This run uses the ASAP7 PDK with modified .lib files. The gates' delay, capacitance and power values were changed, so the results differ from those of the original ASAP7. The other PDK files (.lef, .gds, wire RC) are unchanged.

## src/rtl/hist_peak_finder_pkg.sv

```systemverilog
// hist_peak_finder_pkg: default sizing, derived index widths and FSM state
// encoding shared by the histogram peak finder and its comparator.
package hist_peak_finder_pkg;

    localparam int BIN_NUM_DEF   = 16;
    localparam int PIXEL_NUM_DEF = 4;
    localparam int CNT_W_DEF     = 8;

    // Index width for n entries; never below one bit so a single-entry
    // dimension still has a legal (constant zero) index field.
    function automatic int idx_width(input int n);
        return (n <= 1) ? 1 : $clog2(n);
    endfunction

    localparam int BIN_W_DEF = idx_width(BIN_NUM_DEF);
    localparam int PIX_W_DEF = idx_width(PIXEL_NUM_DEF);

    typedef enum logic [1:0] {
        ST_IDLE  = 2'd0,
        ST_READ  = 2'd1,
        ST_DRAIN = 2'd2,
        ST_OUT   = 2'd3
    } state_e;

endpackage

```

## src/rtl/hist_peak_finder_peak_cmp.sv

```systemverilog
// hist_peak_finder_peak_cmp: running maximum of a stream of bin counts.
// A new sample replaces the stored maximum only when strictly greater, so the
// earliest (lowest-index) bin wins ties. clr restarts at count 0, index 0.
module hist_peak_finder_peak_cmp #(
    parameter int CNT_W = 8,
    parameter int IDX_W = 4
) (
    input  logic             clk,
    input  logic             res,
    input  logic             clr,
    input  logic             vld,
    input  logic [CNT_W-1:0] data,
    input  logic [IDX_W-1:0] idx,
    output logic [CNT_W-1:0] max_cnt,
    output logic [IDX_W-1:0] max_idx
);

    logic [CNT_W-1:0] max_cnt_r;
    logic [IDX_W-1:0] max_idx_r;
    logic             take_s;

    // Strict unsigned full-width comparison of the incoming sample
    always_comb begin
        take_s = 1'b0;
        if (vld && (data > max_cnt_r)) begin
            take_s = 1'b1;
        end else begin
            take_s = 1'b0;
        end
    end

    // Running maximum and its bin index; clear has priority over update
    always_ff @(posedge clk) begin
        if (res || clr) begin
            max_cnt_r <= {CNT_W{1'b0}};
            max_idx_r <= {IDX_W{1'b0}};
        end else if (take_s) begin
            max_cnt_r <= data;
            max_idx_r <= idx;
        end else begin
            max_cnt_r <= max_cnt_r;
            max_idx_r <= max_idx_r;
        end
    end

    assign max_cnt = max_cnt_r;
    assign max_idx = max_idx_r;

endmodule

```

## src/rtl/hist_peak_finder.sv

```systemverilog
// hist_peak_finder: scans a completed histogram bank pixel by pixel, finds the
// bin with the highest count for each pixel and hands {pixel, bin, count} to a
// ready/valid consumer. A toggle on hisNum marks a finished bank; one extra
// bank can be queued while busy, further ones raise the sticky overrun flag.
// Optional build macro PEAK_THRESH_EN adds input peakThresh: peaks at or
// below the threshold are reported as bin 0, count 0.
module hist_peak_finder
    import hist_peak_finder_pkg::*;
#(
    parameter  int BIN_NUM   = BIN_NUM_DEF,
    parameter  int PIXEL_NUM = PIXEL_NUM_DEF,
    parameter  int CNT_W     = CNT_W_DEF,
    localparam int PIX_W     = idx_width(PIXEL_NUM),
    localparam int BIN_W     = idx_width(BIN_NUM)
) (
    input  logic                   clk,
    input  logic                   res,
    input  logic                   hisNum,
    output logic                   rdEn,
    output logic                   rdBank,
    output logic [PIX_W+BIN_W-1:0] rdAddr,
    input  logic [CNT_W-1:0]       rdData,
    output logic                   outValid,
    input  logic                   outReady,
    output logic [PIX_W-1:0]       outPixel,
    output logic [BIN_W-1:0]       outBin,
    output logic [CNT_W-1:0]       outCount,
    output logic                   busy,
    output logic                   overrun
`ifdef PEAK_THRESH_EN
    ,
    input  logic [CNT_W-1:0]       peakThresh
`endif
);

    state_e           state_r;
    state_e           state_s;

    logic             hisnum_r;
    logic [PIX_W-1:0] pix_r;
    logic [BIN_W-1:0] bin_r;
    logic             rd_en_r;
    logic             rd_bank_r;
    logic             cmp_vld_r;
    logic [BIN_W-1:0] cmp_idx_r;
    logic             pending_r;
    logic             overrun_r;
    logic             busy_r;
    logic             out_valid_r;
    logic [PIX_W-1:0] out_pixel_r;
    logic [BIN_W-1:0] out_bin_r;
    logic [CNT_W-1:0] out_count_r;

    logic             event_s;
    logic             last_bin_s;
    logic             last_pix_s;
    logic             handshake_s;
    logic             rd_en_s;
    logic             busy_s;
    logic             out_valid_s;
    logic             start_s;
    logic             clr_s;
    logic             load_s;
    logic             keep_s;
    logic             pending_s;
    logic             overrun_s;
    logic [BIN_W-1:0] out_bin_s;
    logic [CNT_W-1:0] out_count_s;
    logic [CNT_W-1:0] max_cnt_s;
    logic [BIN_W-1:0] max_idx_s;

    assign event_s     = hisNum ^ hisnum_r;
    assign last_bin_s  = (bin_r == BIN_W'(BIN_NUM - 1));
    assign last_pix_s  = (pix_r == PIX_W'(PIXEL_NUM - 1));
    assign handshake_s = (state_r == ST_OUT) && out_valid_r && outReady;

    // FSM state register
    always_ff @(posedge clk) begin
        if (res) begin
            state_r <= ST_IDLE;
        end else begin
            state_r <= state_s;
        end
    end

    // FSM next state; DRAIN waits until the last read's data has been compared
    always_comb begin
        state_s = state_r;
        case (state_r)
            ST_IDLE: begin
                if (event_s || pending_r) begin
                    state_s = ST_READ;
                end else begin
                    state_s = ST_IDLE;
                end
            end
            ST_READ: begin
                if (last_bin_s) begin
                    state_s = ST_DRAIN;
                end else begin
                    state_s = ST_READ;
                end
            end
            ST_DRAIN: begin
                if (!cmp_vld_r) begin
                    state_s = ST_OUT;
                end else begin
                    state_s = ST_DRAIN;
                end
            end
            ST_OUT: begin
                if (handshake_s) begin
                    if (last_pix_s) begin
                        state_s = ST_IDLE;
                    end else begin
                        state_s = ST_READ;
                    end
                end else begin
                    state_s = ST_OUT;
                end
            end
            default: begin
                state_s = ST_IDLE;
            end
        endcase
    end

    // FSM outputs: next-cycle values for registered outputs and queue flags
    always_comb begin
        rd_en_s     = (state_s == ST_READ);
        busy_s      = (state_s != ST_IDLE);
        out_valid_s = (state_s == ST_OUT);
        start_s     = (state_r == ST_IDLE) && (state_s == ST_READ);
        clr_s       = (state_r != ST_READ) && (state_s == ST_READ);
        load_s      = (state_r == ST_DRAIN) && (state_s == ST_OUT);

`ifdef PEAK_THRESH_EN
        if (max_cnt_s > peakThresh) begin
            keep_s = 1'b1;
        end else begin
            keep_s = 1'b0;
        end
`else
        keep_s = 1'b1;
`endif

        if (keep_s) begin
            out_bin_s   = max_idx_s;
            out_count_s = max_cnt_s;
        end else begin
            out_bin_s   = {BIN_W{1'b0}};
            out_count_s = {CNT_W{1'b0}};
        end

        // A start consumes one of (pending, event); the other stays queued.
        pending_s = pending_r;
        overrun_s = overrun_r;
        if (start_s) begin
            pending_s = pending_r & event_s;
        end else if (event_s) begin
            if (pending_r) begin
                overrun_s = 1'b1;
            end else begin
                pending_s = 1'b1;
            end
        end else begin
            pending_s = pending_r;
        end
    end

    // Read-side registers: address counters, strobe, bank select, compare pipe
    always_ff @(posedge clk) begin
        if (res) begin
            hisnum_r  <= hisNum;
            pix_r     <= {PIX_W{1'b0}};
            bin_r     <= {BIN_W{1'b0}};
            rd_en_r   <= 1'b0;
            rd_bank_r <= 1'b0;
            cmp_vld_r <= 1'b0;
            cmp_idx_r <= {BIN_W{1'b0}};
            pending_r <= 1'b0;
            overrun_r <= 1'b0;
            busy_r    <= 1'b0;
        end else begin
            hisnum_r  <= hisNum;
            rd_en_r   <= rd_en_s;
            busy_r    <= busy_s;
            cmp_vld_r <= rd_en_r;
            cmp_idx_r <= bin_r;
            pending_r <= pending_s;
            overrun_r <= overrun_s;
            if (start_s) begin
                rd_bank_r <= ~hisnum_r;
            end else begin
                rd_bank_r <= rd_bank_r;
            end
            if (clr_s) begin
                bin_r <= {BIN_W{1'b0}};
            end else if (state_r == ST_READ) begin
                bin_r <= bin_r + BIN_W'(1);
            end else begin
                bin_r <= bin_r;
            end
            if (start_s) begin
                pix_r <= {PIX_W{1'b0}};
            end else if (handshake_s) begin
                pix_r <= last_pix_s ? {PIX_W{1'b0}} : (pix_r + PIX_W'(1));
            end else begin
                pix_r <= pix_r;
            end
        end
    end

    // Result registers: captured once per pixel, held until accepted
    always_ff @(posedge clk) begin
        if (res) begin
            out_valid_r <= 1'b0;
            out_pixel_r <= {PIX_W{1'b0}};
            out_bin_r   <= {BIN_W{1'b0}};
            out_count_r <= {CNT_W{1'b0}};
        end else begin
            out_valid_r <= out_valid_s;
            if (load_s) begin
                out_pixel_r <= pix_r;
                out_bin_r   <= out_bin_s;
                out_count_r <= out_count_s;
            end else begin
                out_pixel_r <= out_pixel_r;
                out_bin_r   <= out_bin_r;
                out_count_r <= out_count_r;
            end
        end
    end

    hist_peak_finder_peak_cmp #(
        .CNT_W (CNT_W),
        .IDX_W (BIN_W)
    ) u_peak_cmp (
        .clk     (clk),
        .res     (res),
        .clr     (clr_s),
        .vld     (cmp_vld_r),
        .data    (rdData),
        .idx     (cmp_idx_r),
        .max_cnt (max_cnt_s),
        .max_idx (max_idx_s)
    );

    assign rdEn     = rd_en_r;
    assign rdBank   = rd_bank_r;
    assign rdAddr   = {pix_r, bin_r};
    assign outValid = out_valid_r;
    assign outPixel = out_pixel_r;
    assign outBin   = out_bin_r;
    assign outCount = out_count_r;
    assign busy     = busy_r;
    assign overrun  = overrun_r;

endmodule

```

## config.mk

```make
export PLATFORM = asap7
export DESIGN_NAME = hist_peak_finder
export DESIGN_NICKNAME = d
export VERILOG_FILES = /design/src/rtl/hist_peak_finder_pkg.sv /design/src/rtl/hist_peak_finder_peak_cmp.sv /design/src/rtl/hist_peak_finder.sv
export SDC_FILE = /design/constraint.sdc
export NUM_CORES = 1
export LEC_CHECK = 0
export BUFFER_PORTS_ARGS = -buffer_cell BUFx2_ASAP7_75t_R
export CORE_UTILIZATION = 51
export CORNER = TC
export DETAILED_ROUTE_END_ITERATION = 8
export PLACE_DENSITY_LB_ADDON = 0.15
export SYNTH_ARGS = -nofsm -noshare
export SYNTH_HDL_FRONTEND = slang
export SYNTH_SLANG_ARGS = --single-unit
export TC_NLDM_LIB_FILES = /design/modified/asap7sc7p5t_AO_RVT_TT_nldm_211120.lib /design/modified/asap7sc7p5t_INVBUF_RVT_TT_nldm_220122.lib /design/modified/asap7sc7p5t_OA_RVT_TT_nldm_211120.lib /design/modified/asap7sc7p5t_SIMPLE_RVT_TT_nldm_211120.lib /design/modified/asap7sc7p5t_SEQ_RVT_TT_nldm_220123.lib
```

## constraint.sdc

```tcl
# times in ps, capacitances in fF
create_clock -name clk -period 400 [get_ports clk]
set_input_delay 0 -clock clk [delete_from_list [all_inputs] [get_ports clk]]
set_output_delay 0 -clock clk [all_outputs]
set_load 2 [all_outputs]
```

## asap7_excerpts/config.mk

```make
# Excerpt of asap7/config.mk
# A value set with ?= is a default, which the design's own settings replace.
export DONT_USE_CELLS          = *x1p*_ASAP7* *xp*_ASAP7*
export DONT_USE_CELLS          += SDF* ICG*
export PLACE_DENSITY ?= 0.60
export MIN_ROUTING_LAYER       ?= M2
export MIN_CLK_ROUTING_LAYER   ?= M4
export MAX_ROUTING_LAYER       ?= M7
```

## asap7_excerpts/tech.lef

```lef
# Excerpt of asap7/lef/asap7_tech_1x_201209.lef
LAYER M1
  TYPE ROUTING ;
  DIRECTION VERTICAL ;
  PITCH 0.036 ;
  WIDTH 0.018 ;
END M1
LAYER M2
  TYPE ROUTING ;
  DIRECTION HORIZONTAL ;
  WIDTH 0.018 ;
  PITCH 0.045 0.036 ;
END M2
LAYER M3
  TYPE ROUTING ;
  DIRECTION VERTICAL ;
  PITCH 0.036 ;
  WIDTH 0.018 ;
END M3
LAYER M4
  TYPE ROUTING ;
  DIRECTION HORIZONTAL ;
  PITCH 0.048 ;
  WIDTH 0.024 ;
END M4
LAYER M5
  TYPE ROUTING ;
  DIRECTION VERTICAL ;
  PITCH 0.048 ;
  WIDTH 0.024 ;
END M5
LAYER M6
  TYPE ROUTING ;
  DIRECTION HORIZONTAL ;
  PITCH 0.064 ;
  WIDTH 0.032 ;
END M6
LAYER M7
  TYPE ROUTING ;
  DIRECTION VERTICAL ;
  PITCH 0.064 ;
  WIDTH 0.032 ;
  TYPE ROUTING ;
  DIRECTION VERTICAL ;
END M7
# Excerpt of asap7/lef/asap7sc7p5t_28_R_1x_220121a.lef
SITE asap7sc7p5t
  CLASS CORE ;
  SIZE 0.054 BY 0.270 ;
END asap7sc7p5t
```

## asap7_excerpts/setRC.tcl

```tcl
# Excerpt of asap7/setRC.tcl
# kohm/um and fF/um, for estimates until the routed wires are extracted.
set_layer_rc -layer M2 -resistance 4.62311E-02 -capacitance 1.84542E-01
set_layer_rc -layer M3 -resistance 3.63251E-02 -capacitance 1.53955E-01
set_layer_rc -layer M4 -resistance 2.03083E-02 -capacitance 1.89434E-01
set_layer_rc -layer M5 -resistance 1.93005E-02 -capacitance 1.71593E-01
set_layer_rc -layer M6 -resistance 1.18619E-02 -capacitance 1.76146E-01
set_layer_rc -layer M7 -resistance 1.25311E-02 -capacitance 1.47030E-01
set_wire_rc -signal -resistance 3.23151E-02 -capacitance 1.73323E-01
set_wire_rc -clock -resistance 5.13971E-02 -capacitance 1.44549E-01
```

## asap7_excerpts/modified/cells.lib

```liberty
/* modified .lib: these are not the original PDK's values */
/* An excerpt, not the whole library; the values are the modified ones that the flow read. It holds,
   for a selection of cell families, the type with the most total area after synthesis (run 1). It
   also covers part of the worst setup path after synthesis (run 1). Some of that path's arcs have
   their delay table, with only the index points near the path's slews and loads. Of an arc's
   conditions, only those that set its delay on the path are kept. Further tables are examples, with
   their first few index points only. All files have the units and conditions of the first. Other
   cells, attributes and tables are omitted. */
/* /design/modified/asap7sc7p5t_AO_RVT_TT_nldm_211120.lib (modified) */
library (asap7sc7p5t_AO_RVT_TT_nldm_211120) {
  delay_model : table_lookup;
  capacitive_load_unit (1,ff);
  leakage_power_unit : "1pW";
  time_unit : "1ps";
  voltage_unit : "1V";
  nom_voltage : 0.7;
  lu_table_template (delay_template_7x7_x1) {
    variable_1 : input_net_transition;
    variable_2 : total_output_net_capacitance;
  }
  power_lut_template (power_template_7x7_x1) {
    variable_1 : input_transition_time;
    variable_2 : total_output_net_capacitance;
  }
  cell (AOI221x1_ASAP7_75t_R) {
    area : 0.20412;
    leakage_power () {
      value : 65.8404;
    }
    pin (Y) {
      direction : output;
      function : "(!A1 * !B1 * !C) + (!A1 * !B2 * !C) + (!A2 * !B1 * !C) + (!A2 * !B2 * !C)";
      max_capacitance : 46.08;
      timing () {
        related_pin : "A1";
        timing_sense : negative_unate;
        timing_type : combinational;
        cell_rise (delay_template_7x7_x1) {
          index_1 ("5, 10");
          index_2 ("0.72, 1.44");
          values ( \
            "24.3292, 31.6256", \
            "26.5675, 33.9244" \
          );
        }
      }
      internal_power () {
        related_pin : "C";
        when : "(!A1 * !A2 * !B1 * !B2)";
        rise_power (power_template_7x7_x1) {
          index_1 ("5, 10, 20");
          index_2 ("0.72, 1.44, 2.88");
          values ( \
            "0.252433, 0.256203, 0.257328", \
            "0.246967, 0.24884, 0.250167", \
            "0.242709, 0.245622, 0.249408" \
          );
        }
      }
    }
    pin (A1) {
      direction : input;
      capacitance : 0.846986;
    }
    pin (A2) {
      direction : input;
      capacitance : 0.802044;
    }
    pin (B1) {
      direction : input;
      capacitance : 0.846682;
    }
    pin (B2) {
      direction : input;
      capacitance : 0.807461;
    }
    pin (C) {
      direction : input;
      capacitance : 0.834484;
    }
  }
}
/* /design/modified/asap7sc7p5t_INVBUF_RVT_TT_nldm_220122.lib (modified) */
library (asap7sc7p5t_INVBUF_RVT_TT_nldm_211120) {
  lu_table_template (delay_template_7x7_x1) {
    variable_1 : input_net_transition;
    variable_2 : total_output_net_capacitance;
  }
  cell (BUFx2_ASAP7_75t_R) {
    area : 0.0729;
    leakage_power () {
      value : 60.0274;
    }
    pin (Y) {
      direction : output;
      function : "A";
      max_capacitance : 92.16;
      timing () {
        related_pin : "A";
        timing_sense : positive_unate;
        timing_type : combinational;
        cell_fall (delay_template_7x7_x1) {
          index_1 ("10, 20, 40");
          index_2 ("2.88, 5.76, 11.52");
          values ( \
            "33.6758, 41.3077, 55.3419", \
            "38.8877, 46.4225, 60.6045", \
            "48.4613, 56.1233, 70.2139" \
          );
        }
      }
    }
    pin (A) {
      direction : input;
      capacitance : 0.512908;
    }
  }
  cell (INVx1_ASAP7_75t_R) {
    area : 0.04374;
    leakage_power () {
      value : 25.0678;
    }
    pin (Y) {
      direction : output;
      function : "!A";
      max_capacitance : 46.08;
      timing () {
        related_pin : "A";
        timing_sense : negative_unate;
        timing_type : combinational;
        cell_fall (delay_template_7x7_x1) {
          index_1 ("80, 160, 320");
          index_2 ("1.44, 2.88, 5.76");
          values ( \
            "29.6474, 41.4957, 58.9281", \
            "39.0486, 55.4569, 79.6604", \
            "50.6236, 73.2314, 106.66" \
          );
        }
      }
    }
    pin (A) {
      direction : input;
      capacitance : 0.632327;
    }
  }
}
/* /design/modified/asap7sc7p5t_OA_RVT_TT_nldm_211120.lib (modified) */
library (asap7sc7p5t_OA_RVT_TT_nldm_211120) {
  lu_table_template (delay_template_7x7_x1) {
    variable_1 : input_net_transition;
    variable_2 : total_output_net_capacitance;
  }
  power_lut_template (power_template_7x7_x1) {
    variable_1 : input_transition_time;
    variable_2 : total_output_net_capacitance;
  }
  cell (OA211x2_ASAP7_75t_R) {
    area : 0.11664;
    leakage_power () {
      value : 98.2365;
    }
    pin (Y) {
      direction : output;
      function : "(A1 * B * C) + (A2 * B * C)";
      max_capacitance : 92.16;
      timing () {
        related_pin : "B";
        timing_sense : positive_unate;
        timing_type : combinational;
        when : "(A1 * !A2 * C)";
        cell_rise (delay_template_7x7_x1) {
          index_1 ("20, 40, 80");
          index_2 ("1.44, 2.88");
          values ( \
            "38.1893, 43.3642", \
            "44.094, 49.1736", \
            "52.408, 57.7451" \
          );
        }
      }
      internal_power () {
        related_pin : "C";
        when : "(!A1 * A2 * B)";
        rise_power (power_template_7x7_x1) {
          index_1 ("5, 10");
          index_2 ("1.44, 2.88, 5.76");
          values ( \
            "0.217117, 0.224248, 0.23336", \
            "0.214843, 0.222135, 0.231873" \
          );
        }
      }
    }
    pin (A1) {
      direction : input;
      capacitance : 0.351426;
    }
    pin (A2) {
      direction : input;
      capacitance : 0.372174;
    }
    pin (B) {
      direction : input;
      capacitance : 0.283545;
    }
    pin (C) {
      direction : input;
      capacitance : 0.291207;
    }
  }
}
/* /design/modified/asap7sc7p5t_SIMPLE_RVT_TT_nldm_211120.lib (modified) */
library (asap7sc7p5t_SIMPLE_RVT_TT_nldm_211120) {
  lu_table_template (delay_template_7x7_x1) {
    variable_1 : input_net_transition;
    variable_2 : total_output_net_capacitance;
  }
  cell (AND3x1_ASAP7_75t_R) {
    area : 0.08748;
    leakage_power () {
      value : 45.342;
    }
    pin (Y) {
      direction : output;
      function : "(A * B * C)";
      max_capacitance : 46.08;
      timing () {
        related_pin : "C";
        timing_sense : positive_unate;
        timing_type : combinational;
        cell_fall (delay_template_7x7_x1) {
          index_1 ("40, 80");
          index_2 ("0.72, 1.44");
          values ( \
            "24.9385, 27.6238", \
            "32.1999, 35.0237" \
          );
        }
      }
    }
    pin (A) {
      direction : input;
      capacitance : 0.607448;
    }
    pin (B) {
      direction : input;
      capacitance : 0.569605;
    }
    pin (C) {
      direction : input;
      capacitance : 0.568859;
    }
  }
  cell (MAJx2_ASAP7_75t_R) {
    area : 0.13122;
    leakage_power () {
      value : 165.178;
    }
    pin (Y) {
      direction : output;
      function : "(A * B) + (A * C) + (B * C)";
      max_capacitance : 92.16;
      timing () {
        related_pin : "A";
        timing_sense : positive_unate;
        timing_type : combinational;
        cell_rise (delay_template_7x7_x1) {
          index_1 ("5, 10");
          index_2 ("1.44, 2.88");
          values ( \
            "29.0026, 34.1491", \
            "30.9769, 36.1131" \
          );
        }
      }
    }
    pin (A) {
      direction : input;
      capacitance : 0.430285;
    }
    pin (B) {
      direction : input;
      capacitance : 0.811951;
    }
    pin (C) {
      direction : input;
      capacitance : 0.690487;
    }
  }
  cell (NAND2x1_ASAP7_75t_R) {
    area : 0.08748;
    leakage_power () {
      value : 43.793;
    }
    pin (Y) {
      direction : output;
      function : "(!A) + (!B)";
      max_capacitance : 46.08;
      timing () {
        related_pin : "B";
        timing_sense : negative_unate;
        timing_type : combinational;
        cell_rise (delay_template_7x7_x1) {
          index_1 ("20, 40");
          index_2 ("0.72, 1.44, 2.88");
          values ( \
            "20.0957, 25.3376, 34.2038", \
            "26.8416, 33.9936, 45.1282" \
          );
        }
      }
    }
    pin (A) {
      direction : input;
      capacitance : 0.940674;
    }
    pin (B) {
      direction : input;
      capacitance : 0.940814;
    }
  }
  cell (NOR2x1_ASAP7_75t_R) {
    area : 0.08748;
    leakage_power () {
      value : 34.4664;
    }
    pin (Y) {
      direction : output;
      function : "(!A * !B)";
      max_capacitance : 46.08;
      timing () {
        related_pin : "A";
        timing_sense : negative_unate;
        timing_type : combinational;
        cell_rise (delay_template_7x7_x1) {
          index_1 ("5, 10");
          index_2 ("0.72, 1.44");
          values ( \
            "11.8701, 15.4584", \
            "13.7931, 17.4097" \
          );
        }
      }
    }
    pin (A) {
      direction : input;
      capacitance : 0.690938;
    }
    pin (B) {
      direction : input;
      capacitance : 0.701854;
    }
  }
  cell (OR4x1_ASAP7_75t_R) {
    area : 0.10206;
    leakage_power () {
      value : 40.8604;
    }
    pin (Y) {
      direction : output;
      function : "(A) + (B) + (C) + (D)";
      max_capacitance : 46.08;
      timing () {
        related_pin : "A";
        timing_sense : positive_unate;
        timing_type : combinational;
        cell_rise (delay_template_7x7_x1) {
          index_1 ("5, 10, 20");
          index_2 ("0.72, 1.44, 2.88");
          values ( \
            "19.0301, 23.3527, 31.5631", \
            "21.4199, 25.7221, 33.9401", \
            "25.5299, 29.8346, 38.0634" \
          );
        }
      }
    }
    pin (A) {
      direction : input;
      capacitance : 0.602137;
    }
    pin (B) {
      direction : input;
      capacitance : 0.557374;
    }
    pin (C) {
      direction : input;
      capacitance : 0.553255;
    }
    pin (D) {
      direction : input;
      capacitance : 0.572904;
    }
  }
  cell (XOR2x2_ASAP7_75t_R) {
    area : 0.16038;
    leakage_power () {
      value : 193.829;
    }
    pin (Y) {
      direction : output;
      function : "(A * !B) + (!A * B)";
      max_capacitance : 92.16;
      timing () {
        related_pin : "A";
        timing_sense : positive_unate;
        timing_type : combinational;
        when : "!B";
        cell_rise (delay_template_7x7_x1) {
          index_1 ("5, 10, 20");
          index_2 ("1.44, 2.88, 5.76");
          values ( \
            "22.1734, 25.9339, 32.3788", \
            "23.3346, 27.0925, 33.5373", \
            "25.4876, 29.2281, 35.6504" \
          );
        }
      }
    }
    pin (A) {
      direction : input;
      capacitance : 0.95767;
    }
    pin (B) {
      direction : input;
      capacitance : 1.01091;
    }
  }
}
/* /design/modified/asap7sc7p5t_SEQ_RVT_TT_nldm_220123.lib (modified) */
library (asap7sc7p5t_SEQ_RVT_TT_nldm_220123) {
  lu_table_template (delay_template_7x7) {
    variable_1 : input_net_transition;
    variable_2 : total_output_net_capacitance;
  }
  power_lut_template (passive_power_template_7x1) {
    variable_1 : input_transition_time;
  }
  cell (DFFHQNx1_ASAP7_75t_R) {
    area : 0.2916;
    leakage_power () {
      value : 112.571;
    }
    pin (QN) {
      direction : output;
      function : "IQN";
      max_capacitance : 46.08;
      timing () {
        related_pin : "CLK";
        timing_sense : non_unate;
        timing_type : rising_edge;
        cell_rise (delay_template_7x7) {
          index_1 ("5, 10, 20");
          index_2 ("2.88, 5.76");
          values ( \
            "105.063, 128.484", \
            "108.113, 131.531", \
            "113.848, 137.269" \
          );
        }
      }
    }
    pin (CLK) {
      direction : input;
      capacitance : 0.370294;
      internal_power () {
        when : "(!D * !QN)";
        fall_power (passive_power_template_7x1) {
          index_1 ("5, 10");
          values ( \
            "0.636959, 0.63315" \
          );
        }
      }
    }
    pin (D) {
      direction : input;
      capacitance : 0.435881;
    }
    ff (IQN,IQNN) {
      clocked_on : "CLK";
      next_state : "!D";
    }
  }
}
```

(results with the modified .lib)
* After elaboration in Yosys (flattened, before gate mapping)
Index checks and enable logic that the tools add are counted.
** Word-level totals
- Register bits after elaboration :: 46
- Output and inout port bits :: 25
- ROM bits :: 0
- Bits of input ports :: 12
- Bits in writable memories :: 0
- Memories :: 0
- Word-level logic and storage cells :: 56
- Latch bits :: 0
** Operators by class
- Order comparisons :: 1
- $add $sub $neg :: 2
- Bitwise gates (word level) :: 4
- Muxes and demuxes :: 10
- Divide/modulo/power cells :: 0
- Shifts and indexed selects :: 0
- Reductions and logical operators :: 14
- Multipliers :: 0
- Equal/unequal tests :: 8
** Operators with widths (count)
- $eq 2x2->1 const B :: 4
- $gt 8x8->1 :: 1
- $pmux 2 s4 :: 1
- $logic_and 1x1->1 :: 6
- $mux 1 :: 6
- $mux 2 :: 3
- $add 4x1->4 const B :: 1
- $eq 2x1->1 const B :: 2
- $eq 4x4->1 const B :: 1
- $reduce_bool 2->1 :: 2
- $reduce_or 2->1 :: 2
- $reduce_and 3->1 :: 1
- $add 2x1->2 const B :: 1
- $logic_not 2->1 :: 1
- $logic_or 1x1->1 :: 2
- $ne 2x1->1 const B :: 1
- $not 1->1 :: 2
- $and 1x1->1 :: 1
- $xor 1x1->1 :: 1

* Logic depth before layout (Yosys ltp)
Gate-level depths: netlist (run 1).
- Word-level depth :: 9
- Depth in mapped cells :: 7
- Gate-level depth less buffers :: 6

* Cells and area by module
A second synthesis (run 1) with hierarchy kept.
** Second synthesis, totals
- Cells, all modules :: 264
- Area, all modules :: 36.421 um2
** By module, submodules not included
- hist_peak_finder :: times used 1, area an instance 22.891 um2, sequential area each 9.914 um2, cells an instance 172
- hist_peak_finder_peak_cmp :: times used 1, area an instance 13.530 um2, sequential area each 3.499 um2, cells an instance 92

* Worst setup path before layout (run 1)
OpenSTA, ideal clock, no wires.
- Path kind :: reg2reg
- From :: reg state_r[1]
- To :: reg out_count_r[7], in the netlist outCount[7]
- Slack :: -17.6 ps
- Arrival time :: 383.7 ps
- Clock period less this slack :: 417.6 ps
- Cell stages (with the launch flop) :: 8
- Buffers on the path :: 3
- Library setup time :: 33.9 ps
- Required time :: 366.1 ps
- Path through :: DFFHQNx1 -> INVx1 -> AND3x1 -> BUFx2 -> BUFx3 -> NAND2x1 -> OA211x2 -> BUFx2
** On the way
- Cells in the longest elaborated chain, start to end :: 7
- Elaborated cells between the ends (all ways) :: 10
- Classes of those cells :: eq/ne: 4; mux: 2; reduce/logical: 4
** RTL lines
- start: declaration :: line hist_peak_finder.sv:36 : state_e state_r;
- start signal: assignment :: line hist_peak_finder.sv:82 : state_r <= state_s;
- $eq 2x2->1 :: line hist_peak_finder.sv:75, hist_peak_finder.sv:89
- $logic_and 1x1->1 (2 in series) :: line hist_peak_finder.sv:75 : assign handshake_s = (state_r == ST_OUT) && out_valid_r && outReady;
- $mux 2 :: line hist_peak_finder.sv:112 : if (handshake_s) begin
- $pmux 2 s4 :: line hist_peak_finder.sv:89 : case (state_r)
- $eq 2x2->1 :: line hist_peak_finder.sv:135 : load_s = (state_r == ST_DRAIN) && (state_s == ST_OUT);
- $logic_and 1x1->1 * :: line hist_peak_finder.sv:135
- end signal: assignment :: line hist_peak_finder.sv:220 : out_count_r <= {CNT_W{1'b0}};
- end signal: assignment :: line hist_peak_finder.sv:226 : out_count_r <= out_count_s;
- end signal: assignment :: line hist_peak_finder.sv:230 : out_count_r <= out_count_r;
- end: declaration :: line hist_peak_finder.sv:52 : logic [CNT_W-1:0] out_count_r;
Mark *: on every way between the ends. The rest lies on a longest branch, timed or not.
A chain may end at the register's enable or synchronous reset.

* Worst setup path after layout (run 1)
- From :: reg state_r[1]
- To :: reg u_peak_cmp.max_cnt_r[0], in the netlist u_peak_cmp.max_cnt[0]
** On the way
- Cells in the longest elaborated chain, start to end :: 8
- Elaborated cells between the ends (all ways) :: 12
- Classes of those cells :: eq/ne: 5; mux: 2; reduce/logical: 5
** RTL lines
- $eq 2x2->1 :: line hist_peak_finder.sv:75, hist_peak_finder.sv:89
- $logic_and 1x1->1 (2 in series) :: line hist_peak_finder.sv:75
- $mux 2 :: line hist_peak_finder.sv:112
- $pmux 2 s4 :: line hist_peak_finder.sv:89
- $eq 2x1->1 :: line hist_peak_finder.sv:134 : clr_s = (state_r != ST_READ) && (state_s == ST_READ);
- $logic_and 1x1->1 * :: line hist_peak_finder.sv:134
- $logic_or 1x1->1 * :: line hist_peak_finder_peak_cmp.sv:34 : if (res || clr) begin
- end signal: assignment :: line hist_peak_finder_peak_cmp.sv:35 : max_cnt_r <= {CNT_W{1'b0}};
- end signal: assignment :: line hist_peak_finder_peak_cmp.sv:38 : max_cnt_r <= data;
- end signal: assignment :: line hist_peak_finder_peak_cmp.sv:41 : max_cnt_r <= max_cnt_r;
- end: declaration :: line hist_peak_finder_peak_cmp.sv:18 : logic [CNT_W-1:0] max_cnt_r;
Marks and branches as above.

* The excerpt's cells in the synthesized netlist (run 1)
** Cells by type
- DFFHQNx1 :: count 46, total area 13.414 um2
- AOI221x1 :: count 12, total area 2.449 um2
- OA211x2 :: count 16, total area 1.866 um2
- INVx1 :: count 39, total area 1.706 um2
- NAND2x1 :: count 19, total area 1.662 um2
- BUFx2 :: count 22, total area 1.604 um2
- NOR2x1 :: count 16, total area 1.400 um2
- AND3x1 :: count 15, total area 1.312 um2
- XOR2x2 :: count 8, total area 1.283 um2
- OR4x1 :: count 4, total area 0.408 um2
- MAJx2 :: count 3, total area 0.394 um2
- types not in the excerpt (17) :: count 37, total area 4.272 um2
- total :: count 237, total area 31.770 um2

* Slew, load and delay along the worst setup path after synthesis (run 1)
OpenSTA, ideal clock, no wires.
** Start of the path
- Path kind :: reg2reg
- Clock arrival at the launching flip-flop :: 0.0 ps
** Arcs
- DFFHQNx1 :: pins CLK to QN, transitions rise to rise, slew at the input 0.0 ps, output load 5.47 fF, arc delay 123.1 ps, arrival at the output 123.1 ps
- INVx1 :: pins A to Y, transitions rise to fall, slew at the input 102.8 ps, output load 2.46 fF, arc delay 41.6 ps, arrival at the output 164.7 ps
- AND3x1 :: pins C to Y, transitions fall to fall, slew at the input 47.9 ps, output load 1.44 fF, arc delay 29.1 ps, arrival at the output 193.8 ps
- BUFx2 :: pins A to Y, transitions fall to fall, slew at the input 13.3 ps, output load 8.64 fF, arc delay 50.0 ps, arrival at the output 243.8 ps
- BUFx3 :: pins A to Y, transitions fall to fall, slew at the input 47.9 ps, output load 7.13 fF, arc delay 54.8 ps, arrival at the output 298.6 ps
- NAND2x1 :: pins B to Y, transitions fall to rise, slew at the input 31.1 ps, output load 0.28 fF, arc delay 20.0 ps, arrival at the output 318.7 ps
- OA211x2 :: pins B to Y, transitions rise to rise, slew at the input 34.7 ps, output load 0.51 fF, arc delay 39.2 ps, arrival at the output 357.9 ps
- BUFx2 :: pins A to Y, transitions rise to rise, slew at the input 13.4 ps, output load 0.44 fF, arc delay 25.7 ps, arrival at the output 383.7 ps
** At the end point
- Arrival time :: 383.7 ps
- Required time :: 366.1 ps
- Slack :: -17.6 ps

(results with the modified .lib)
==> out/results.txt, run 1 <==
outcome: complete, but fails checks
failing checks: negative setup slack
Sw Share: 0.233
critical path class: reg2reg
required time of the critical path: 454 ps
clk root buf: BUFx2
RD Place Congestion: 0.527
Tmin final: 403 ps
routed wire length: 493 um
syn avg cell area: 0.134 um^2
crit path DAT: 456 ps
htree depth: 2
DR vias/cell: 5.94
largest net degree at the start of global routing: 29
flop2flop setup slack: -3 ps
share of layout cells above drive strength 1: 0.467
Cell Int Power: 214 uW
CTS tree: built
Slew HR: 0.475
initial drt markers: 30
Core Footprint: 59.2 um^2
dpl ws: 3.13 ps
DR vias: 2125
CTS buffer count: 5
Primary FF master, synth: DFFHQNx1
Synth Register Bits: 46
Synth area leaders: DFFHQNx1 (42%), AOI221x1 (7.7%), OA211x2 (5.9%), INVx1 (5.4%), NAND2x1 (5.2%)
die height: 9.89 um
FP Rows: 28
Mapped Cells: 237
Hold WC Path Type: in2reg
Synth area leader: DFFHQNx1
Setup WS post-layout: -2.93 ps
clock power share: 0.232
sequential share of the synthesized area: 0.422
combinational fraction of design power: 0.182
Post-Syn Nets: 249
DR pass1 iterations: 2
number of global-route vias before repair: 2036
Tot Pwr: 279 uW
placed cell area: 35.8 um^2
die area: 97.9 um^2
first-pass GRT wire length: 824 um
Net Sw Power: 64.8 uW
crit path launch type: flip-flop
port buffer count: 36
antenna viol nets, final: 0
power density over the cells: 7200 nW/um^2
final instance area: 38.7 um^2
Final Util: 0.654
Worst-Skew Late Latency: 81 ps
Final nets: 313
All-Layer GR Usage: 0.0647
Slew Viols, Final: 0
placed wire-length estimate: 355 um
count of different cell masters after synthesis: 28
Bufs on Longest Clock Path: 2
Post-synth ARST share: 0
DR WL/cell: 1.38 um
critical path capture point type: flip-flop
top-area cell type share of the netlist area: 0.422
die width: 9.89 um
Critical Path Fanout Max: 16
Setup Skew: 9.01 ps
Residual DRC: 0
ANT cells: 0
peak supply drop: 0.00168 V
CTS sink cnt: 46
synthesized cell area: 31.8 um^2
GRT overflow: 0
worst-margin pin slew: 168 ps
f_max: 2480 MHz
area growth from synthesis to layout: 21.8%
sequential power share: 0.586
Syn. warnings: 1
I/O pin cnt: 37
Starting Density: 0.537
RSZ-0062 raised after global routing: yes
LEAKAGE: 18.1 nW
Fin. Hold Viols: 0
Final period util: 1.01
Worst-path clk slew: 51 ps
final setup fails: 11
total of max-cap violations: 0
==> path summary, 6_finish.rpt <==
| check | from | to | depth (start not counted) |
|---|---|---|---|
| setup reg to reg | state_r[1] | u_peak_cmp.max_cnt[0] | 6 |
| hold / removal | outReady | rdEn | 6 |
| hold reg to reg | rdEn | cmp_vld_r | 1 |
| setup / recovery | state_r[1] | u_peak_cmp.max_cnt[0] | 6 |
==> cell type report <==
cell class,instances,area [um^2]
multi-input cells,126,14.7
fillers,313,20.5
flip-flops and latches,46,13.4
inverters,39,1.72
repair buffers,83,6.50
clock inverters,1,0.0583
clock buffers,7,0.656
well taps,56,1.63
==> through the flow <==
stage / TNS (ps) / std cells / hold slack, ps
floorplan: -4.27 / 237 / -18.7
global placement: 0 / 321 / 10.2
detailed placement: 0 / 321 / 10.8
CTS: -6.56 / 355 / 5.63
global route: -194 / 358 / 8.13
finish: -11.5 / 358 / 8.73
==> power groups by stage <==
stage	logic (mW)	registers (mW)	clock network [mW]
floorplan	0.0349	0.170	0
global placement	0.0439	0.171	0
detailed placement	0.0441	0.170	0
CTS	0.0492	0.163	0.0654
global route	0.0532	0.164	0.0685
finish	0.0508	0.163	0.0645
==> placed cells by master, fill, tap and decap left out <==
cell	instances
BUFx3	21
INVx1	38
OR3x1	2
OR2x2	3
OR4x1	4
AO21x2	1
MAJx2	3
BUFx6f	4
AND4x1	2
NAND2x1	19
DFFHQNx2	2
XOR2x2	8
OAI21x1	2
OA211x2	16
AOI21x1	2
AOI221x1	12
AO21x1	2
NAND2x2	1
AO22x1	1
AO221x1	1
OA22x2	1
XNOR2x2	5
BUFx2	65
DFFHQNx1	44
AND2x2	8
INVx2	2
AOI211x1	1
NOR2x1	16
AND5x2	1
AND3x1	15
==> synthesized netlist by cell type (2+ instances only) <==
cell type	n
XOR2x2	8
NOR2x1	16
AND2x2	8
NAND2x1	19
AO21x1	2
AND3x1	15
XNOR2x2	5
INVx1	39
AND4x1	2
DFFHQNx1	46
OR3x1	2
AOI221x1	12
OR2x2	3
MAJx2	3
BUFx2	22
OA211x2	16
AOI21x1	2
OAI21x1	2
OR4x1	4
BUFx6f	3
==> critical path, stage by stage, from the launching register on <==
cell and delay [ps]:
DFFHQNx2 153, NAND2x2 42, AO21x2 46, AND2x2 26
AOI21x1 22, BUFx6f 46, AOI221x1 36
==> routing by layer <==
layer  vias up  wire [um]  GRT usage
M2        1114        198      0.138
M5           0         27     0.0289
M3          93        225      0.125
M7           -          0          0
M1         892          -          -
M6           0          0          0
M4          26         41     0.0256
==> logic make-up (layout without fill, tap and decap cells) <==
| logic type | Yosys count | after routing | synth area share |
|---|---|---|---|
| flip-flops | 46 | 46 | 0.422 |
| adder cells (fa/ha/maj) | 3 | 3 | 0.0124 |
| AO/OA/AOI/OAI | 39 | 39 | 0.178 |
| buffers and inverters | 65 | 130 | 0.121 |
| AND/OR/NAND/NOR | 71 | 71 | 0.201 |
| XOR/XNOR | 13 | 13 | 0.0656 |
==> state kept, by name, indices dropped and copies added, names as in the netlist, 2 cells and up <==
signal,cells
bin_r,4
cmp_idx_r,4
outBin,4
outCount,8
outPixel,2
pix_r,2
state_r,2
u_peak_cmp.max_cnt,8
u_peak_cmp.max_idx,4
==> repair_timing <==
item | in CTS | in global routing
pin swaps | 2 | 1
endpoints found under the hold margin | 21 | 0
setup buffers | 2 | 3
endpoints found under the setup margin | 12 | 13
resized for setup | 1 | 0
hold buffers | 24 | 0
No activity file was read; power rests on OpenSTA's default activity.
==> run 2: changes to the inputs <==
- HOLD_SLACK_MARGIN: not set -> 15.0
(results with the modified .lib)
==> run 2 against run 1 <==
Power grew 0.38%; maximum frequency shrank 0.91%; clock power grew 0.6%; via count stayed put; clock skew shrank 0.65 ps; utilization up 0.37 points; worst setup slack got worse by 3.7 ps; global-route usage rose by 0.095 points; critical path depth unchanged; cell count is 0.84% higher; the flow still finishes with violations (negative setup slack).
==> out/results.txt, run 2 (synthesized netlist as in run 1, its figures left out) <==
clk root buf: BUFx2 (unchanged)
largest net degree at the start of global routing: 29 (unchanged)
antenna viol nets, final: 0 (unchanged)
critical path class: reg2reg (unchanged)
smallest hold slack: 19.0 ps (was 8.73 ps)
combinational fraction of design power: 0.184 (was 0.182)
DR pass1 iterations: 2 (unchanged)
initial drt markers: 32 (was 30)
Worst-Skew Late Latency: 81 ps (about the same)
worst-margin pin slew: 169 ps (was 168 ps)
All-Layer GR Usage: 0.0656 (was 0.0647)
Slew HR: 0.473 (was 0.475)
Hold Crit Start: rdData[3] (was outReady)
CTS buffer count: 5 (unchanged)
RD Place Congestion: 0.527 (unchanged)
routed wire length: 503 um (was 493 um)
RSZ-0062 raised after global routing: yes (unchanged)
Tmin final: 407 ps (was 403 ps)
DR vias: 2125 (unchanged)
total of max-cap violations: 0 (unchanged)
power density over the cells: 7180 nW/um^2 (was 7200 nW/um^2)
M2 wire length: 199 um (was 198 um)
Net Sw Power: 65.5 uW (was 64.8 uW)
ANT cells: 0 (unchanged)
Register-to-Register Path Depth: 6 (unchanged)
required time of the critical path: 453 ps (was 454 ps)
Starting Density: 0.537 (unchanged)
most common cell after layout, fill and taps aside: BUFx2 (unchanged)
die area: 97.9 um^2 (unchanged)
sequential power share: 0.584 (was 0.586)
Slew Viols, Final: 0 (unchanged)
outcome: complete, but fails checks (unchanged)
CTS tree: built (unchanged)
# fillers: 313 (unchanged)
LEAKAGE: 18.2 nW (was 18.1 nW)
Cell Int Power: 214 uW (about the same)
f_max: 2460 MHz (was 2480 MHz)
Tot Pwr: 280 uW (was 279 uW)
Setup Skew: 8.35 ps (was 9.01 ps)
DR WL/cell: 1.39 um (was 1.38 um)
Setup WS post-layout: -6.61 ps (was -2.93 ps)
Core Footprint: 59.2 um^2 (unchanged)
dpl ws: 3.13 ps (unchanged)
Hold Crit Endpoint: u_peak_cmp.max_cnt[3] (was rdEn)
Final period util: 1.02 (was 1.01)
leading cell types in the layout, fill and taps excluded: BUFx2 (68), DFFHQNx1 (44), INVx1 (38), BUFx3 (21), NAND2x1 (19) (was BUFx2 (65), DFFHQNx1 (44), INVx1 (38), BUFx3 (21), NAND2x1 (19))
die width: 9.89 um (unchanged)
Final nets: 316 (was 313)
first-pass GRT wire length: 837 um (was 824 um)
wire length on M3: 234 um (was 225 um)
placed cell area: 35.8 um^2 (unchanged)
htree depth: 2 (unchanged)
peak supply drop: 0.00173 V (was 0.00168 V)
Critical Path Fanout Max: 16 (unchanged)
Worst-path clk slew: 55 ps (was 51 ps)
Hold WC Path Type: in2reg (unchanged)
clock power share: 0.232 (about the same)
critical path capture point type: flip-flop (unchanged)
Hold Path Cell Cnt: 6 (unchanged)
DR vias/cell: 5.89 (was 5.94)
I/O pin cnt: 37 (unchanged)
port buffer count: 36 (unchanged)
Bufs on Longest Clock Path: 2 (unchanged)
TNS Setup: -56.0 ps (was -11.5 ps)
final instance area: 38.9 um^2 (was 38.7 um^2)
CTS sink cnt: 46 (unchanged)
M4 wire len: 41 um (unchanged)
FF-to-FF End: u_peak_cmp.max_cnt[0] (unchanged)
GRT overflow: 0 (unchanged)
Critical path origin: state_r[1] (unchanged)
Sw Share: 0.234 (was 0.233)
Residual DRC: 0 (unchanged)
final setup fails: 13 (was 11)
crit path launch type: flip-flop (unchanged)
crit path DAT: 460 ps (was 456 ps)
area growth from synthesis to layout: 22.5% (was 21.8%)
number of global-route vias before repair: 2060 (was 2036)
placed wire-length estimate: 355 um (unchanged)
die height: 9.89 um (unchanged)
worst r2r src: state_r[1] (unchanged)
Fin. Hold Viols: 0 (unchanged)
FP Rows: 28 (unchanged)
failing checks: negative setup slack (unchanged)
share of layout cells above drive strength 1: 0.472 (was 0.467)
flop2flop setup slack: -7 ps (was -3 ps)
==> run 2: final cells by class <==
type / count / area, um^2 / area share
inverter: 39 / 1.72 / 0.0442
clock inverter: 1 / 0.0583 / 0.00150
multi-input combinational: 126 / 14.7 / 0.378
tap: 56 / 1.63 / 0.0419
clock buffer: 7 / 0.656 / 0.0169
sequential: 46 / 13.4 / 0.345
timing repair buffer: 86 / 6.72 / 0.173
==> run 2: per-stage QoR <==
step                utilization  instances
floorplan                     -        237
global placement          0.605        321
detailed placement        0.605        321
CTS                       0.653        358
global route              0.658        361
finish                    0.658        361
==> run 2: what timing repair did <==
action                                  CTS  global route
pin swaps                                 2             1
endpoints found under the setup margin   12            13
setup buffers                             2             3
hold buffers                             27             0
endpoints found under the hold margin    21             0
gates resized for setup                   1             0
==> run 2: worst max-delay path: stages, from the launching register on <==
cell and delay (ps):
DFFHQNx2 153, NAND2x2 43, AO21x2 47, AND2x2 27
AOI21x1 22, BUFx6f 46, AOI221x1 36
==> run 2: worst max-delay path by stage <==
stage / endpoint / slack [ps]
detailed placement: u_peak_cmp.max_cnt[0] / 3
floorplan: u_peak_cmp.max_cnt[0] / -0.7
global placement: u_peak_cmp.max_cnt[3] / 15
finish: u_peak_cmp.max_cnt[0] / -7
global route: u_peak_cmp.max_cnt[4] / -19
CTS: u_peak_cmp.max_idx[2] / -2
==> run 2: metal layers <==
metal  track usage  up-vias  part of all wire
M5          0.0289        0             0.054
M3           0.128       85              0.47
M4          0.0256       26             0.082
M6               0        0                 0
M1               -      898                 -
M2           0.139     1116              0.40
M7               0        -                 0
==> run 2: power groups by stage <==
stage | combinational, mW | sequential [mW] | clock, mW
3_5_place_dp | 0.0441 | 0.170 | 0
5_1_grt | 0.0539 | 0.164 | 0.0685
4_1_cts | 0.0496 | 0.163 | 0.0654
2_1_floorplan | 0.0349 | 0.170 | 0
3_3_place_gp | 0.0439 | 0.171 | 0
6_report | 0.0515 | 0.163 | 0.0649
==> run 3: changes to the inputs <==
- PLACE_DENSITY: not set -> 0.76
- PLACE_DENSITY_LB_ADDON: 0.15 -> not set
(results with the modified .lib)
==> run 3 against run 2 <==
The flow now finishes without violations; non-clock buffer count up 5; highest routed layer unchanged; critical endpoint is now u_peak_cmp.max_idx[1]; register-to-register slack better by 7 ps; maximum frequency up 1.7%; cell count up 1.4%.
==> out/results.txt, run 3 (synthesized netlist as in run 1, its figures left out) <==
Slowest Stage Delay on Critical Path: 128 ps (was 153 ps)
I/O pin cnt: 37 (unchanged)
Critical Path Fanout Max: 6 (was 16)
Tmin final: 400 ps (was 407 ps)
RD Place Congestion: 0.506 (was 0.527)
crit path DAT: 452 ps (was 460 ps)
# fillers: 315 (was 313)
area growth from synthesis to layout: 24.2% (was 22.5%)
Final Util: 0.667 (was 0.658)
Hold WC Path Type: in2reg (unchanged)
Core Footprint: 59.2 um^2 (unchanged)
Starting Density: 0.537 (unchanged)
DR pass1 iterations: 4 (was 2)
Fin. Hold Viols: 0 (unchanged)
critical path capture point type: flip-flop (unchanged)
Hold Crit Start: rdData[0] (was rdData[3])
htree depth: 2 (unchanged)
power density over the cells: 7230 nW/um^2 (was 7180 nW/um^2)
final setup fails: 0 (was 13)
crit-path cells: OR2x2, AND5x2, OAI21x1, AO221x1, BUFx3, AOI221x1 (was NAND2x2, AO21x2, AND2x2, AOI21x1, BUFx6f, AOI221x1)
Worst-path clk slew: 50 ps (was 55 ps)
most common cell after layout, fill and taps aside: BUFx2 (unchanged)
LEAKAGE: 18.5 nW (was 18.2 nW)
most crowded layer after global routing: M2 (unchanged)
worst r2r src: u_peak_cmp.max_cnt[5] (was state_r[1])
area occupied by multi-input gates: 14.7 um^2 (unchanged)
Hold Crit Endpoint: u_peak_cmp.max_cnt[0] (was u_peak_cmp.max_cnt[3])
routing usage on M3: 0.123 (was 0.128)
placed wire-length estimate: 366 um (was 355 um)
crit path launch type: flip-flop (unchanged)
f_max: 2500 MHz (was 2460 MHz)
antenna viol nets, final: 0 (unchanged)
CTS tree: built (unchanged)
Hold Path Cell Cnt: 6 (unchanged)
clk root buf: BUFx2 (unchanged)
Final period util: 0.999 (was 1.02)
DR vias/cell: 5.77 (was 5.89)
flop2flop setup slack: 0.3 ps (was -7 ps)
Residual DRC: 0 (unchanged)
FP Rows: 28 (unchanged)
DR WL/cell: 1.36 um (was 1.39 um)
smallest hold slack: 21.5 ps (was 19.0 ps)
largest net degree at the start of global routing: 29 (unchanged)
Bufs on Longest Clock Path: 2 (unchanged)
required time of the critical path: 453 ps (about the same)
Setup WS post-layout: 0.276 ps (was -6.61 ps)
total of max-cap violations: 0 (unchanged)
number of global-route vias before repair: 1996 (was 2060)
first-pass GRT wire length: 831 um (was 837 um)
Worst-Skew Late Latency: 78 ps (was 81 ps)
outcome: complete, no violations (was complete, but fails checks)
CTS buffer count: 5 (unchanged)
critical path class: reg2reg (unchanged)
FF/Latch Area: 13.4 um^2 (unchanged)
ANT cells: 0 (unchanged)
All-Layer GR Usage: 0.0651 (was 0.0656)
leading cell types in the layout, fill and taps excluded: BUFx2 (69), DFFHQNx1 (44), INVx1 (38), BUFx3 (25), NAND2x1 (19) (was BUFx2 (68), DFFHQNx1 (44), INVx1 (38), BUFx3 (21), NAND2x1 (19))
GR Layer Usage M4: 0.0236 (was 0.0256)
slowest cell on the critical path: DFFHQNx1 (was DFFHQNx2)
share of layout cells above drive strength 1: 0.481 (was 0.472)
RSZ-0062 raised after global routing: yes (unchanged)
M2 Use GR: 0.144 (was 0.139)
initial drt markers: 66 (was 32)
peak supply drop: 0.00203 V (was 0.00173 V)
Final nets: 321 (was 316)
CTS sink cnt: 46 (unchanged)
routed wire length: 496 um (was 503 um)
port buffer count: 36 (unchanged)
Slew Viols, Final: 0 (unchanged)
die area: 97.9 um^2 (unchanged)
Register-to-Register Path Depth: 6 (unchanged)
GRT overflow: 0 (unchanged)
DR vias: 2111 (was 2125)
Slew HR: 0.577 (was 0.473)
FF-to-FF End: u_peak_cmp.max_idx[1] (was u_peak_cmp.max_cnt[0])
Setup Skew: 6.44 ps (was 8.35 ps)
die width: 9.89 um (unchanged)
dpl ws: 13.7 ps (was 3.13 ps)
die height: 9.89 um (unchanged)
worst-margin pin slew: 135 ps (was 169 ps)
## run 3: cell types whose count changed in the layout (fill, tap and decap cells not counted)
cell and change:
INVx2 -1, BUFx3 +4, BUFx8 +1, BUFx2 +1
## run 3: metal layers
metal / up-vias / part of all wire / routed length [um]
M7: - / 0 / 0
M6: 0 / 0 / 0
M5: 0 / 0.046 / 23
M4: 24 / 0.091 / 45
M3: 101 / 0.45 / 225
M2: 1078 / 0.41 / 202
M1: 908 / - / -
## run 3: stage by stage
step                      cells  setup TNS [ps]  area, um^2  power [mW]
after global routing        366            -118        39.5       0.294
after global placement      324               0        36.0       0.216
final                       366               0        39.5       0.285
after CTS                   363               0        39.1       0.284
after floorplan             237           -4.27        32.0       0.205
after detailed placement    324               0        36.0       0.216
## run 3: area by class of cell
type	count	share of cell area
inverter	39	0.0436
sequential	46	0.341
timing repair buffer	91	0.183
clock buffer	8	0.0192
multi-input combinational	126	0.372
tap	56	0.0414
## run 3: worst max-delay path by stage
stage | from | to | slack [ps] | depth (start not counted)
after floorplan | bin_r[1] | u_peak_cmp.max_cnt[0] | -0.7 | 6
after global placement | u_peak_cmp.max_cnt[4] | u_peak_cmp.max_cnt[0] | 21 | 6
after detailed placement | u_peak_cmp.max_cnt[4] | u_peak_cmp.max_cnt[4] | 14 | 6
after CTS | u_peak_cmp.max_cnt[5] | u_peak_cmp.max_idx[1] | 2 | 6
after global routing | state_r[1] | u_peak_cmp.max_cnt[4] | -13 | 6
final | u_peak_cmp.max_cnt[5] | u_peak_cmp.max_idx[1] | 0.3 | 6
## run 3: where the power goes
part	internal, mW	switching (mW)	leakage [nW]
Combinational	0.0307	0.0248	13.1
Sequential	0.159	0.00428	5.02
Clock	0.0314	0.0354	0.375
Total	0.221	0.0645	18.5
## run 3: timing repair
item / CTS / global route
pin swaps: 5 / 0
hold endpoints to repair: 21 / 0
resized for setup: 1 / 2
hold buffers: 27 / 0
setup buffers: 4 / 2
gates cloned: 0 / 1
endpoints found under the setup margin: 12 / 12
## run 3: worst max-delay path, delay by kind of cell (launching register included)
| kind | cells | cell delay (ps) |
|---|---|---|
| AO/OA/AOI/OAI | 3 | 113 |
| buffers and inverters | 1 | 44 |
| flip-flops | 1 | 128 |
| AND/OR/NAND/NOR | 2 | 89 |
